===== config.mk =====
export PLATFORM = ihp-sg13g2
export DESIGN_NAME = expr_tx_flat
export DESIGN_NICKNAME = d
export VERILOG_FILES = /design/src/rtl/expr_tx_if.sv /design/src/rtl/expr_tx.sv /design/src/flat_wrapper.sv
export SDC_FILE = /design/constraint.sdc
export NUM_CORES = 1
export LEC_CHECK = 0
export ABC_AREA = 0
export BUFFER_PORTS_ARGS = -buffer_cell sg13g2_buf_2
export CAP_MARGIN = 20
export CORE_UTILIZATION = 46
export CTS_CLUSTER_DIAMETER = 50
export DETAILED_ROUTE_END_ITERATION = 7
export HOLD_SLACK_MARGIN = 0.06
export PLACE_DENSITY = 0.72
export SYNTH_ARGS = -nofsm -noshare
export SYNTH_HDL_FRONTEND = slang
export SYNTH_SLANG_ARGS = --single-unit

===== constraint.sdc =====
create_clock -name clk -period 1.6 [get_ports clk]
set_clock_uncertainty 0.15 [all_clocks]
set_input_delay 0.08 -clock clk [delete_from_list [all_inputs] [get_ports clk]]
set_output_delay 0.08 -clock clk [all_outputs]
set_load 0.005 [all_outputs]

===== src/rtl/expr_tx_if.sv =====
// Term/character handshake bundle for expr_tx.
// master = term producer and character consumer; slave = expr_tx.
interface expr_tx_if;
  logic       term_valid;
  logic       term_ready;
  logic [3:0] term_digit;
  logic       term_op;
  logic       term_last;
  logic       out_valid;
  logic       out_ready;
  logic [7:0] out_char;
  logic       busy;
  logic       done;
  logic       err;

  modport master (
    output term_valid, term_digit, term_op, term_last, out_ready,
    input  term_ready, out_valid, out_char, busy, done, err
  );

  modport slave (
    input  term_valid, term_digit, term_op, term_last, out_ready,
    output term_ready, out_valid, out_char, busy, done, err
  );
endinterface


===== src/rtl/expr_tx.sv =====
// Term FIFO plus serialiser emitting digit/op ASCII expressions.
// Optional EXPR_TX_CHECK_EN: digits > 9 set sticky err and emit "0".
module expr_tx #(
  parameter int unsigned DEPTH = 4
) (
  input logic      clk,
  input logic      clr_n,
  expr_tx_if.slave bus
);
  localparam int AW = $clog2(DEPTH);
  localparam int CW = AW + 1;
  localparam logic [CW-1:0] FULL = CW'(DEPTH);
  localparam logic [CW-1:0] ONE  = CW'(1);

  typedef enum logic [1:0] {IDLE, DIG, OP, GAP} state_t;

  function automatic logic [7:0] asc(input logic [3:0] d);
    return 8'h30 + {4'h0, d};
  endfunction

  state_t        state_q;
  logic [5:0]    mem_q [DEPTH];
  logic [AW-1:0] wr_q, rd_q, rd_nx;
  logic [CW-1:0] cnt_q;
  logic          out_valid_q;
  logic [7:0]    out_char_q;
  logic          busy_q, done_q;
  logic          push, pop, hs;
  logic [3:0]    wdig;
  logic [5:0]    head;
  logic [3:0]    nxt_dig;

  assign bus.term_ready = (cnt_q != FULL);
  assign push  = bus.term_valid && bus.term_ready;
  assign hs    = out_valid_q && bus.out_ready;
  assign pop   = hs && (state_q == DIG);
  assign rd_nx = rd_q + AW'(1);
  assign head  = mem_q[rd_q];
  assign nxt_dig = mem_q[rd_nx][5:2];

`ifdef EXPR_TX_CHECK_EN
  logic bad, err_q;
  assign bad  = bus.term_digit > 4'd9;
  assign wdig = bad ? 4'h0 : bus.term_digit;
  always_ff @(posedge clk) begin
    if (!clr_n)
      err_q <= 1'b0;
    else if (push && bad)
      err_q <= 1'b1;
  end
  assign bus.err = err_q;
`else
  assign wdig    = bus.term_digit;
  assign bus.err = 1'b0;
`endif

  always_ff @(posedge clk) begin
    if (push)
      mem_q[wr_q] <= {wdig, bus.term_op, bus.term_last};
  end

  always_ff @(posedge clk) begin
    if (!clr_n) begin
      state_q     <= IDLE;
      wr_q        <= '0;
      rd_q        <= '0;
      cnt_q       <= '0;
      out_valid_q <= 1'b0;
      out_char_q  <= 8'h00;
      busy_q      <= 1'b0;
      done_q      <= 1'b0;
    end else begin
      done_q <= 1'b0;
      if (push)
        wr_q <= wr_q + AW'(1);
      if (pop)
        rd_q <= rd_nx;
      cnt_q <= cnt_q + {{AW{1'b0}}, push}
                     - {{AW{1'b0}}, pop};
      unique case (state_q)
        IDLE, GAP: begin
          if (cnt_q != '0) begin
            state_q     <= DIG;
            out_valid_q <= 1'b1;
            out_char_q  <= asc(head[5:2]);
          end
        end
        DIG: begin
          if (hs) begin
            if (head[0]) begin
              done_q <= 1'b1;
              busy_q <= 1'b0;
              // next expression starts back-to-back from stored terms
              if (cnt_q > ONE) begin
                state_q    <= DIG;
                out_char_q <= asc(nxt_dig);
              end else begin
                state_q     <= IDLE;
                out_valid_q <= 1'b0;
              end
            end else begin
              state_q    <= OP;
              busy_q     <= 1'b1;
              out_char_q <= head[1] ? 8'h2A : 8'h2B;
            end
          end
        end
        OP: begin
          if (hs) begin
            if (cnt_q != '0) begin
              state_q    <= DIG;
              out_char_q <= asc(head[5:2]);
            end else begin
              state_q     <= GAP;
              out_valid_q <= 1'b0;
            end
          end
        end
        default: state_q <= IDLE;
      endcase
    end
  end

  assign bus.out_valid = out_valid_q;
  assign bus.out_char  = out_char_q;
  assign bus.busy      = busy_q;
  assign bus.done      = done_q;
endmodule


===== src/flat_wrapper.sv =====
// flat-port wrapper written by rule: the top's interface ports become plain ports
module expr_tx_flat 
#(
  parameter int unsigned DEPTH = 4
)
  (clk, clr_n, bus_term_valid, bus_term_digit, bus_term_op, bus_term_last, bus_out_ready, bus_term_ready, bus_out_valid, bus_out_char, bus_busy, bus_done, bus_err);
  expr_tx_if bus_i ();
  input logic clk;
  input logic clr_n;
  input wire logic [$bits(bus_i.term_valid)-1:0] bus_term_valid;
  input wire logic [$bits(bus_i.term_digit)-1:0] bus_term_digit;
  input wire logic [$bits(bus_i.term_op)-1:0] bus_term_op;
  input wire logic [$bits(bus_i.term_last)-1:0] bus_term_last;
  input wire logic [$bits(bus_i.out_ready)-1:0] bus_out_ready;
  output wire logic [$bits(bus_i.term_ready)-1:0] bus_term_ready;
  output wire logic [$bits(bus_i.out_valid)-1:0] bus_out_valid;
  output wire logic [$bits(bus_i.out_char)-1:0] bus_out_char;
  output wire logic [$bits(bus_i.busy)-1:0] bus_busy;
  output wire logic [$bits(bus_i.done)-1:0] bus_done;
  output wire logic [$bits(bus_i.err)-1:0] bus_err;
  assign bus_i.term_valid = bus_term_valid;
  assign bus_i.term_digit = bus_term_digit;
  assign bus_i.term_op = bus_term_op;
  assign bus_i.term_last = bus_term_last;
  assign bus_i.out_ready = bus_out_ready;
  assign bus_term_ready = bus_i.term_ready;
  assign bus_out_valid = bus_i.out_valid;
  assign bus_out_char = bus_i.out_char;
  assign bus_busy = bus_i.busy;
  assign bus_done = bus_i.done;
  assign bus_err = bus_i.err;
  expr_tx #(.DEPTH(DEPTH)) u_core (.clk(clk), .clr_n(clr_n), .bus(bus_i));
endmodule

==> results.md, run 1 <==
- Ranking of synthesized cells by area: dfrbpq_1, mux2_1, mux4_1
- Crit path capture: u_core.mem_q[2][0]$_DFFE_PP_
- Vias in the first global route: 1,622
- GRT overflow: 0
- Htree depth: 3
- DR WL Metal3: 2.76 mm
- Detailed Route WL: around 6.3 mm
- Row count: 24
- Vias/cell: roughly 5.7
- Layout cell share with drive strength beyond 1: ~14%
- Inserted Diodes: 0
- Logic pwr share: between 10% and 20%
- R2R Path End: u_core.mem_q[2][0]$_DFFE_PP_
- Clock share of power: between 10% and 20%
- Input/output buffers: 19
- Top cell type's share of synthesized area: between 50% and 60%
- Hold Path Class: in -> reg
- FF-to-FF setup slack: approximately 0.27 ns
- RSZ-0062 raised after global routing: no
- Clk root buf: buf_4
- Mapped Cells: between 150 and 200
- Worst setup margin: ~0.27 ns
- Fin. max-slew vios: 0
- Max_slew headroom: around 84%
- CP Capture Type: register
- Post-layout util: between 50 and 60%
- DP Area: roughly 4400 µm²
- Syn_area_per_cell: approximately 22 µm²
- Pwr Total: 2.82 mW
- Clk sinks: 44
- Routed wl Metal4: around 120 µm
- Dpl hpwl: 4.78 mm
- Reg clk slew, reported paths: about 0.04 ns
- Residual DRC: 0
- Ys Warns: 1
- Die area: 16,600 µm²
- Routability cong.: 0.455
- Largest net degree at the start of global routing: 9
- Yosys cell types: 33
- Inst Count DP: roughly 240
- CTS Buffer Depth: 2
- Min Hold Slack: roughly 0.096 ns
- CTS Buf Count: 9
- R2R cell count: 4
- Switching power: 0.545 mW
- Core footprint: around 8400 µm²
- Status: finished clean
- Non-filler instance count after layout: approximately 260
- N_taps: 0
- Hold Fails Final Rpt: 0
- Leakage Power: roughly 260 nW
- Final net count: around 270
- Top-count cell post-synth: dfrbpq_1
- Internal Power: 2.27 mW
- Top cells by count, synth: dfrbpq_1, mux2_1, a21oi_1
- DRT iter0 DRCs: approximately 70
- Pre-CTS setup slack: roughly 0.26 ns
- CP Launch Type: register
- Worst vdd ir: approximately 0.0066 V
- Reg2reg start: u_core.cnt_q[1]$_SDFF_PN0_
- Top cell type by total area after synthesis: dfrbpq_1
- Metal2 Wirelength: around 3.4 mm
- Part of the power in registers: 68.1%
- Arrival time worst endpoint: 1.30 ns
- Die Ht: 129 µm
- Pwr dens: slightly below 600 nW/µm²
- Slew @ Worst Pin: 0.389 ns
- Setup CP Type: reg -> reg
- Synth Register Bits: between 40 and 50
- Register area share after synthesis: 53.4%
- Final Critical Period: between 1 and 1.5 ns
- Drt first pass iters: 4
- Clk Latency, worst-skew pair: around 0.23 ns
- Achievable Freq: between 700 and 800 MHz
- I/O Pins: 23
- CTS tree: done
- Initial Util: between 40 and 50%
- First-pass GRT wire length: 10.3 mm
- Initial antenna violation count: 0
- Max Cap Viol: 0
- Post-route ant nets: 0
- Sw Share: between 10% and 20%
- Die W: between 100 and 150 µm
- TNS Setup: 0 ns
- WP data required: between 1.5 and 2 ns
- Critical path startpoint: u_core.cnt_q[1]$_SDFF_PN0_
- Final setup viols: 0
- Total GRT Usage: 5.75%
- Ys flop type: dfrbpq_1
- Ratio of final minimum period to clock period: 83.4%
- Post-route cell area: approximately 4700 µm²
- Area Growth Syn to Fin: 17.3%
- Max-fanout violation count: 0
- Post-Syn Area: 4040 µm²
- Post-DR wirelength/cell: between 20 and 25 µm
- CP max FO: 7
- Detailed-route via count: between 1,500 and 2,000
==> worst min path at each step <==
| stage | end | start | depth (start not counted) |
|---|---|---|---|
| 2_1_floorplan | u_core.state_q[0]$_SDFFE_PN0P_ | clr_n | 2 |
| 3_3_place_gp | u_core.state_q[0]$_SDFFE_PN0P_ | clr_n | 3 |
| 3_5_place_dp | u_core.bus.out_char[5]$_SDFFE_PN0P_ | u_core.bus.out_char[5]$_SDFFE_PN0P_ | 2 |
| 4_1_cts | u_core.state_q[0]$_SDFFE_PN0P_ | bus_out_ready | 5 |
| 5_1_grt | u_core.state_q[0]$_SDFFE_PN0P_ | bus_out_ready | 5 |
| 6_report | u_core.state_q[0]$_SDFFE_PN0P_ | bus_out_ready | 5 |
==> critical path, cell delays in order, from the launching register on <==
cell	delay (ns)
dfrbpq_1	0.24
nor2_1	0.10
a21oi_2	0.15
nand3b_1	0.37
mux2_1	0.21
==> cell type report <==
cell class | instances | area, µm²
fillers | 453 | 3720
inverters | 9 | 49.0
flip-flops and latches | 44 | 2160
clock buffers | 9 | 131
tie cells | 47 | 341
multi-input cells | 118 | 1690
clock inverters | 4 | 21.8
repair buffers | 33 | 347
==> registers in the layout (all words and copies together) (netlist names), named ones only <==
| name | flops |
|---|---|
| u_core.mem_q | 24 |
| u_core.bus.out_char | 6 |
| u_core.cnt_q | 3 |
| u_core.rd_q | 2 |
| u_core.state_q | 2 |
| u_core.wr_q | 2 |
| u_core.bus.busy | 1 |
| u_core.bus.done | 1 |
| u_core.bus.out_valid | 1 |
==> kinds of logic after synthesis <==
group,Yosys count,synth area share [%]
other,2,0.360
buffers and inverters,21,4.41
AND/OR/NAND/NOR,44,10.1
flip-flops,44,53.4
XOR/XNOR,6,2.16
AO/OA/AOI/OAI,32,8.41
multiplexers,36,21.1
==> cells in the final DEF, fill, tap and decap left out, types with 2 or more instances in the layout <==
master,count
dfrbpq_1,44
tiehi,44
mux2_1,26
buf_2,19
a21oi_1,14
inv_1,13
mux4_1,10
nor2_1,9
buf_4,9
o21ai_1,8
dlygate4sd3_1,8
nand2_1,7
a221oi_1,6
buf_1,6
xor2_1,4
and2_1,4
nand2b_1,4
nand3b_1,3
nand3_1,3
nor2_2,3
nor3_1,3
tielo,3
a21oi_2,2
or2_1,2
xnor2_1,2
==> power by group through the flow <==
| stage | Clock [mW] | Sequential (mW) | Combinational [mW] |
|---|---|---|---|
| after floorplan | 0 | 1.89 | 0.350 |
| after global placement | 0 | 1.94 | 0.426 |
| after detailed placement | 0 | 1.94 | 0.430 |
| after CTS | 0.469 | 1.92 | 0.446 |
| after global routing | 0.513 | 1.94 | 0.493 |
| final | 0.459 | 1.92 | 0.441 |
==> per-layer routing <==
layer	up-vias	share of wire [%]	global-route usage [%]
Metal4	0	1.9	0.0866
Metal5	-	0	0
Metal1	814	-	-
Metal2	669	54	14.9
Metal3	27	44	8.73
==> repair_timing <==
item | CTS | global route
hold buffers | 8 | 0
setup buffers | 0 | 0
gates resized for setup | 0 | 0
hold endpoints to repair | 38 | 0
Note: power is estimated with default switching activity, not from simulation.
==> inputs of run 2 (changes only) <==
- clock period: 1.6 -> 1.35 ns (I/O delays scaled with it)
==> run 2 against run 1 <==
Effect of this change: worst hold slack got worse by 0.0077 ns; fmax grew 4.1%; largest cell class unchanged; critical endpoint is now u_core.bus.out_char[1]$_SDFFE_PN0P_; critical path type unchanged; clock-buffer cell count did not move.
==> results.md, run 2 (synthesis gave the netlist of run 1 again) <==
- Most common cell after layout, fill and taps aside: tiehi
- Residual DRC: 0
- Pwr dens: roughly 700 nW/µm²
- Max Cap Viol: 0
- Setup CP Type: reg -> reg
- Post-DR wirelength/cell: between 20 and 25 µm
- Core footprint: 8450 µm²
- R2R cell count: 5
- CTS tree: done
- Area Growth Syn to Fin: 19.6%
- Final net count: about 280
- Post-route ant nets: 0
- Final setup viols: 0
- Detailed-route via count: ~1,500
- Most flop-heavy register: u_core.mem_q
- Status: finished clean
- Clk Latency, worst-skew pair: around 0.24 ns
- Vias/cell: approximately 5.6
- CP max FO: 6
- Area of the multi-input gates: 1690 µm²
- TNS Setup: 0 ns
- Detailed Route WL: 6.33 mm
- RSZ-0062 raised after global routing: yes
- First-pass GRT wire length: around 10 mm
- Reg clk slew, reported paths: 0.05 ns
- Row count: 24
- Arrival time worst endpoint: between 1 and 1.5 ns
- CTS Buffer Depth: 2
- Hold Fails Final Rpt: 0
- Slew @ Worst Pin: roughly 0.34 ns
- Vias in the first global route: between 1,500 and 2,000
- Inserted Diodes: 0
- Max reg flops: 24
- N_taps: 0
- Total GRT Usage: under 10%
- Pwr Total: 3.39 mW
- CP Launch Type: register
- Input/output buffers: 19
- Max-fanout violation count: 0
- Die area: ~17,000 µm²
- Clk root buf: buf_4
- Drt first pass iters: 4
- Inst Count DP: roughly 250
- Worst setup margin: roughly 0.069 ns
- Fill count: 453
- Initial antenna violation count: 0
- WP data required: around 1.3 ns
- Die Ht: roughly 130 µm
- Post-layout util: between 50% and 60%
- CP Capture Type: register
- CTS Buf Count: 9
- DRT iter0 DRCs: roughly 80
- Hold Path Class: in -> reg
- Min Hold Slack: about 0.088 ns
- Max_slew headroom: approximately 86%
- Layout cell share with drive strength beyond 1: ~15%
- Register area: ~2200 µm²
- Ratio of final minimum period to clock period: between 90 and 100%
- Htree depth: 3
- Die W: ~130 µm
- I/O Pins: 23
- Routability cong.: 0.455
- Worst vdd ir: about 0.0053 V
- GRT overflow: 0
- Clk sinks: 44
- Most frequent cells in the layout: tiehi, dfrbpq_1, mux2_1, buf_2, a21oi_1
- Achievable Freq: a little under 800 MHz
- Pre-CTS setup slack: ~0.067 ns
- Largest net degree at the start of global routing: 9
- Hold Crit Depth: 5
- Dpl hpwl: roughly 4.8 mm
- Fin. max-slew vios: 0
- Post-route cell area: approximately 4800 µm²
- Initial Util: between 40% and 50%
- Final Critical Period: between 1 and 1.5 ns
- Leakage Power: 250 nW
- DP Area: 4510 µm²
- Non-filler instance count after layout: ~280
## run 2: final timing paths
check	startpoint	to	slack (ns)
hold / removal	bus_out_ready	u_core.state_q[0]$_SDFFE_PN0P_	0.09
setup / recovery	register	u_core.bus.out_char[1]$_SDFFE_PN0P_	0.07
setup reg to reg	register	u_core.bus.out_char[1]$_SDFFE_PN0P_	0.07
hold reg to reg	u_core.bus.out_char[5]$_SDFFE_PN0P_	u_core.bus.out_char[5]$_SDFFE_PN0P_	0.15
## run 2: timing repair
action,4_1_cts,5_1_grt
setup buffers,0,3
resized for setup,0,3
setup endpoints to repair,0,7
hold buffers,8,0
hold endpoints to repair,39,0
## run 2: area by class of cell
cell class                      count  share of cell area [%]
Clock buffer                        9                    2.71
Clock inverter                      4                   0.451
Inverter                            9                    1.01
Multi-Input combinational cell    118                    35.0
Sequential cell                    44                    44.7
Tie cell                           47                    7.07
Timing Repair Buffer               44                    9.09
## run 2: worst max-delay path, stage by stage, from the launching register on
cell and delay, ns:
dfrbpq_1 0.22, mux4_1 0.28, nor3_2 0.16, a21oi_2 0.11, buf_1 0.10, a221oi_1 0.13
## run 2: layer usage
| metal | global-route usage (%) | wire length (µm) | up-vias |
|---|---|---|---|
| Metal5 | 0 | 0 | - |
| Metal4 | 0 | 160 | 0 |
| Metal3 | 9.77 | 2950 | 32 |
| Metal2 | 13.8 | 3220 | 671 |
| Metal1 | - | - | 841 |
## run 2: power by group
part | switching (mW) | internal (mW)
Sequential | 0.132 | 2.13
Clock | 0.303 | 0.254
Combinational | 0.235 | 0.328
==> inputs of run 3 (changes only) <==
- ABC_AREA: 0 -> default
- BUFFER_PORTS_ARGS: -buffer_cell sg13g2_buf_2 -> -buffer_cell sg13g2_buf_1
- CORE_ASPECT_RATIO: default -> 0.7
==> run 3 against run 2 <==
Effect of this change: first-iteration DRC count is 47% lower; power is 0.42% lower; global-route usage is 0.062 points lower; critical endpoint is now u_core.mem_q[1][3]$_DFFE_PP_; critical path type is now in -> reg; register-to-register slack better by 0.02 ns.
==> results.md, run 3 (synthesis gave the netlist of run 1 again) <==
- Status: finished clean
- Clk sinks: 44
- Slowest stage cell, crit path: dlygate4sd3_1
- Initial Util: a little under half
- Die Ht: around 110 µm
- Post-layout util: 57.0%
- Setup CP Type: in -> reg
- Detailed Route WL: between 6 and 7 mm
- CP max FO: 6
- Residual DRC: 0
- Ratio of final minimum period to clock period: a little over nine tenths
- Min Hold Slack: roughly 0.074 ns
- Critical path startpoint: bus_term_valid
- Clk Latency, worst-skew pair: 0.23 ns
- Final Critical Period: about 1.3 ns
- Hold Fails Final Rpt: 0
- Row count: 20
- CTS tree: done
- Die W: 147 µm
- CP Launch Type: input port
- TNS Setup: 0 ns
- Core footprint: 8420 µm²
- Pwr Total: 3.37 mW
- Leakage Power: around 250 nW
- Input/output buffers: 19
- DP Area: between 4000 and 5000 µm²
- DR WL Metal3: 3.27 mm
- Delay-heaviest family, CP: buffers and inverters
- Pwr dens: approximately 700 nW/µm²
- Achievable Freq: around 770 MHz
- Area Growth Syn to Fin: 19.0%
- Post-DR wirelength/cell: roughly 23 µm
- GRT overflow: 0
- WP data required: approximately 1.3 ns
- Hold_sp: bus_term_valid
- Cells along the critical path: buf_1 -> dlygate4sd3_1 -> inv_1 -> a21oi_2 -> nand2_1 -> nor2_2 -> mux2_1
- Routability cong.: between 0.4 and 0.5
- RSZ-0062 raised after global routing: no
- Max_slew headroom: between 80 and 90%
- Total GRT Usage: 5.71%
- CP Capture Type: register
- Initial antenna violation count: 0
- Max reg flops: 24
- Reg clk slew, reported paths: about 0.040 ns
- Inserted Diodes: 0
- Worst vdd ir: about 0.0061 V
- Drt first pass iters: 4
- Die area: 16,700 µm²
- Critical path buffers and inverters: 3
- Final net count: 283
- Vias/cell: about 5.5
- CTS Buf Count: 9
- Htree depth: 3
- Most frequent cells in the layout: dfrbpq_1, tiehi, buf_1, mux2_1, a21oi_1
- Critical path's largest stage delay: around 0.38 ns
- Clk root buf: buf_4
- First-pass GRT wire length: between 10 and 15 mm
- Slew @ Worst Pin: 0.337 ns
- Layout cell share with drive strength beyond 1: under 10%
- Metal2 Wirelength: between 3 and 4 mm
- DRT iter0 DRCs: 42
- Largest net degree at the start of global routing: 9
- I/O Pins: 23
- Routed wl Metal4: roughly 82 µm
- Arrival time worst endpoint: about 1.3 ns
- CTS Buffer Depth: 2
- Post-route ant nets: 0
- Max Cap Viol: 0
- Detailed-route via count: between 1,500 and 2,000
- Most flop-heavy register: u_core.mem_q
- N_taps: 0
- Hold Path Class: in -> reg
- Vias in the first global route: 1,702
- Post-route cell area: 4800 µm²
- Dpl hpwl: 4.96 mm
- Final setup viols: 0
- Fin. max-slew vios: 0
- Max-fanout violation count: 0
-- run 3: cell count changes in the layout (fill, tap and decap cells not counted) --
cell,change
dfrbpq_2,-1
buf_1,+20
a21o_1,+1
a21o_2,-1
dfrbpq_1,+1
buf_2,-21
buf_8,+1
-- run 3: final timing paths --
path / endpoint / slack (ns) / depth (start not counted)
worst max-delay path: u_core.mem_q[1][3]$_DFFE_PP_ / 0.05 / 7
worst min-delay path: u_core.cnt_q[1]$_SDFF_PN0_ / 0.07 / 5
worst min register to register: u_core.bus.out_char[5]$_SDFFE_PN0P_ / 0.14 / 2
worst max register to register: u_core.state_q[0]$_SDFFE_PN0P_ / 0.09 / 6
-- run 3: layer usage --
| metal | part of all wire, % | up-vias | GRT usage (%) |
|---|---|---|---|
| Metal1 | - | 839 | - |
| Metal2 | 47 | 662 | 12.3 |
| Metal3 | 51 | 23 | 10.7 |
| Metal4 | 1.3 | 0 | 0 |
| Metal5 | 0 | - | 0 |
-- run 3: final cells by class --
class	count	area [µm²]
Fill cell	448	3620
Sequential cell	44	2160
Multi-Input combinational cell	118	1690
Timing Repair Buffer	44	417
Tie cell	47	341
Clock buffer	9	131
Inverter	9	49.0
Clock inverter	4	21.8
-- run 3: power breakdown --
group	total, mW	internal [mW]	switching, mW
logic	0.565	0.321	0.244
registers	2.26	2.13	0.127
clock network	0.547	0.254	0.293
total	3.37	2.71	0.663
-- run 3: metrics by stage --
step | instances | worst slack (ns)
2_1_floorplan | 230 | 0.147
4_1_cts | 272 | 0.00610
5_1_grt | 275 | 0.00504
3_5_place_dp | 251 | 0.0397
6_report | 275 | 0.0479
3_3_place_gp | 251 | 0.0853
-- run 3: tightest hold or removal path, cell delays in order --
cell	delay (ns)
buf_1	0.06
a21oi_1	0.06
a221oi_1	0.10
a21oi_1	0.05
and2_1	0.08
-- run 3: repair_timing --
| item | in CTS | in global routing |
|---|---|---|
| setup buffers | 0 | 3 |
| resized for setup | 0 | 1 |
| setup endpoints to repair | 0 | 7 |
| endpoints found under the hold margin | 33 | 0 |
| hold buffers | 8 | 0 |
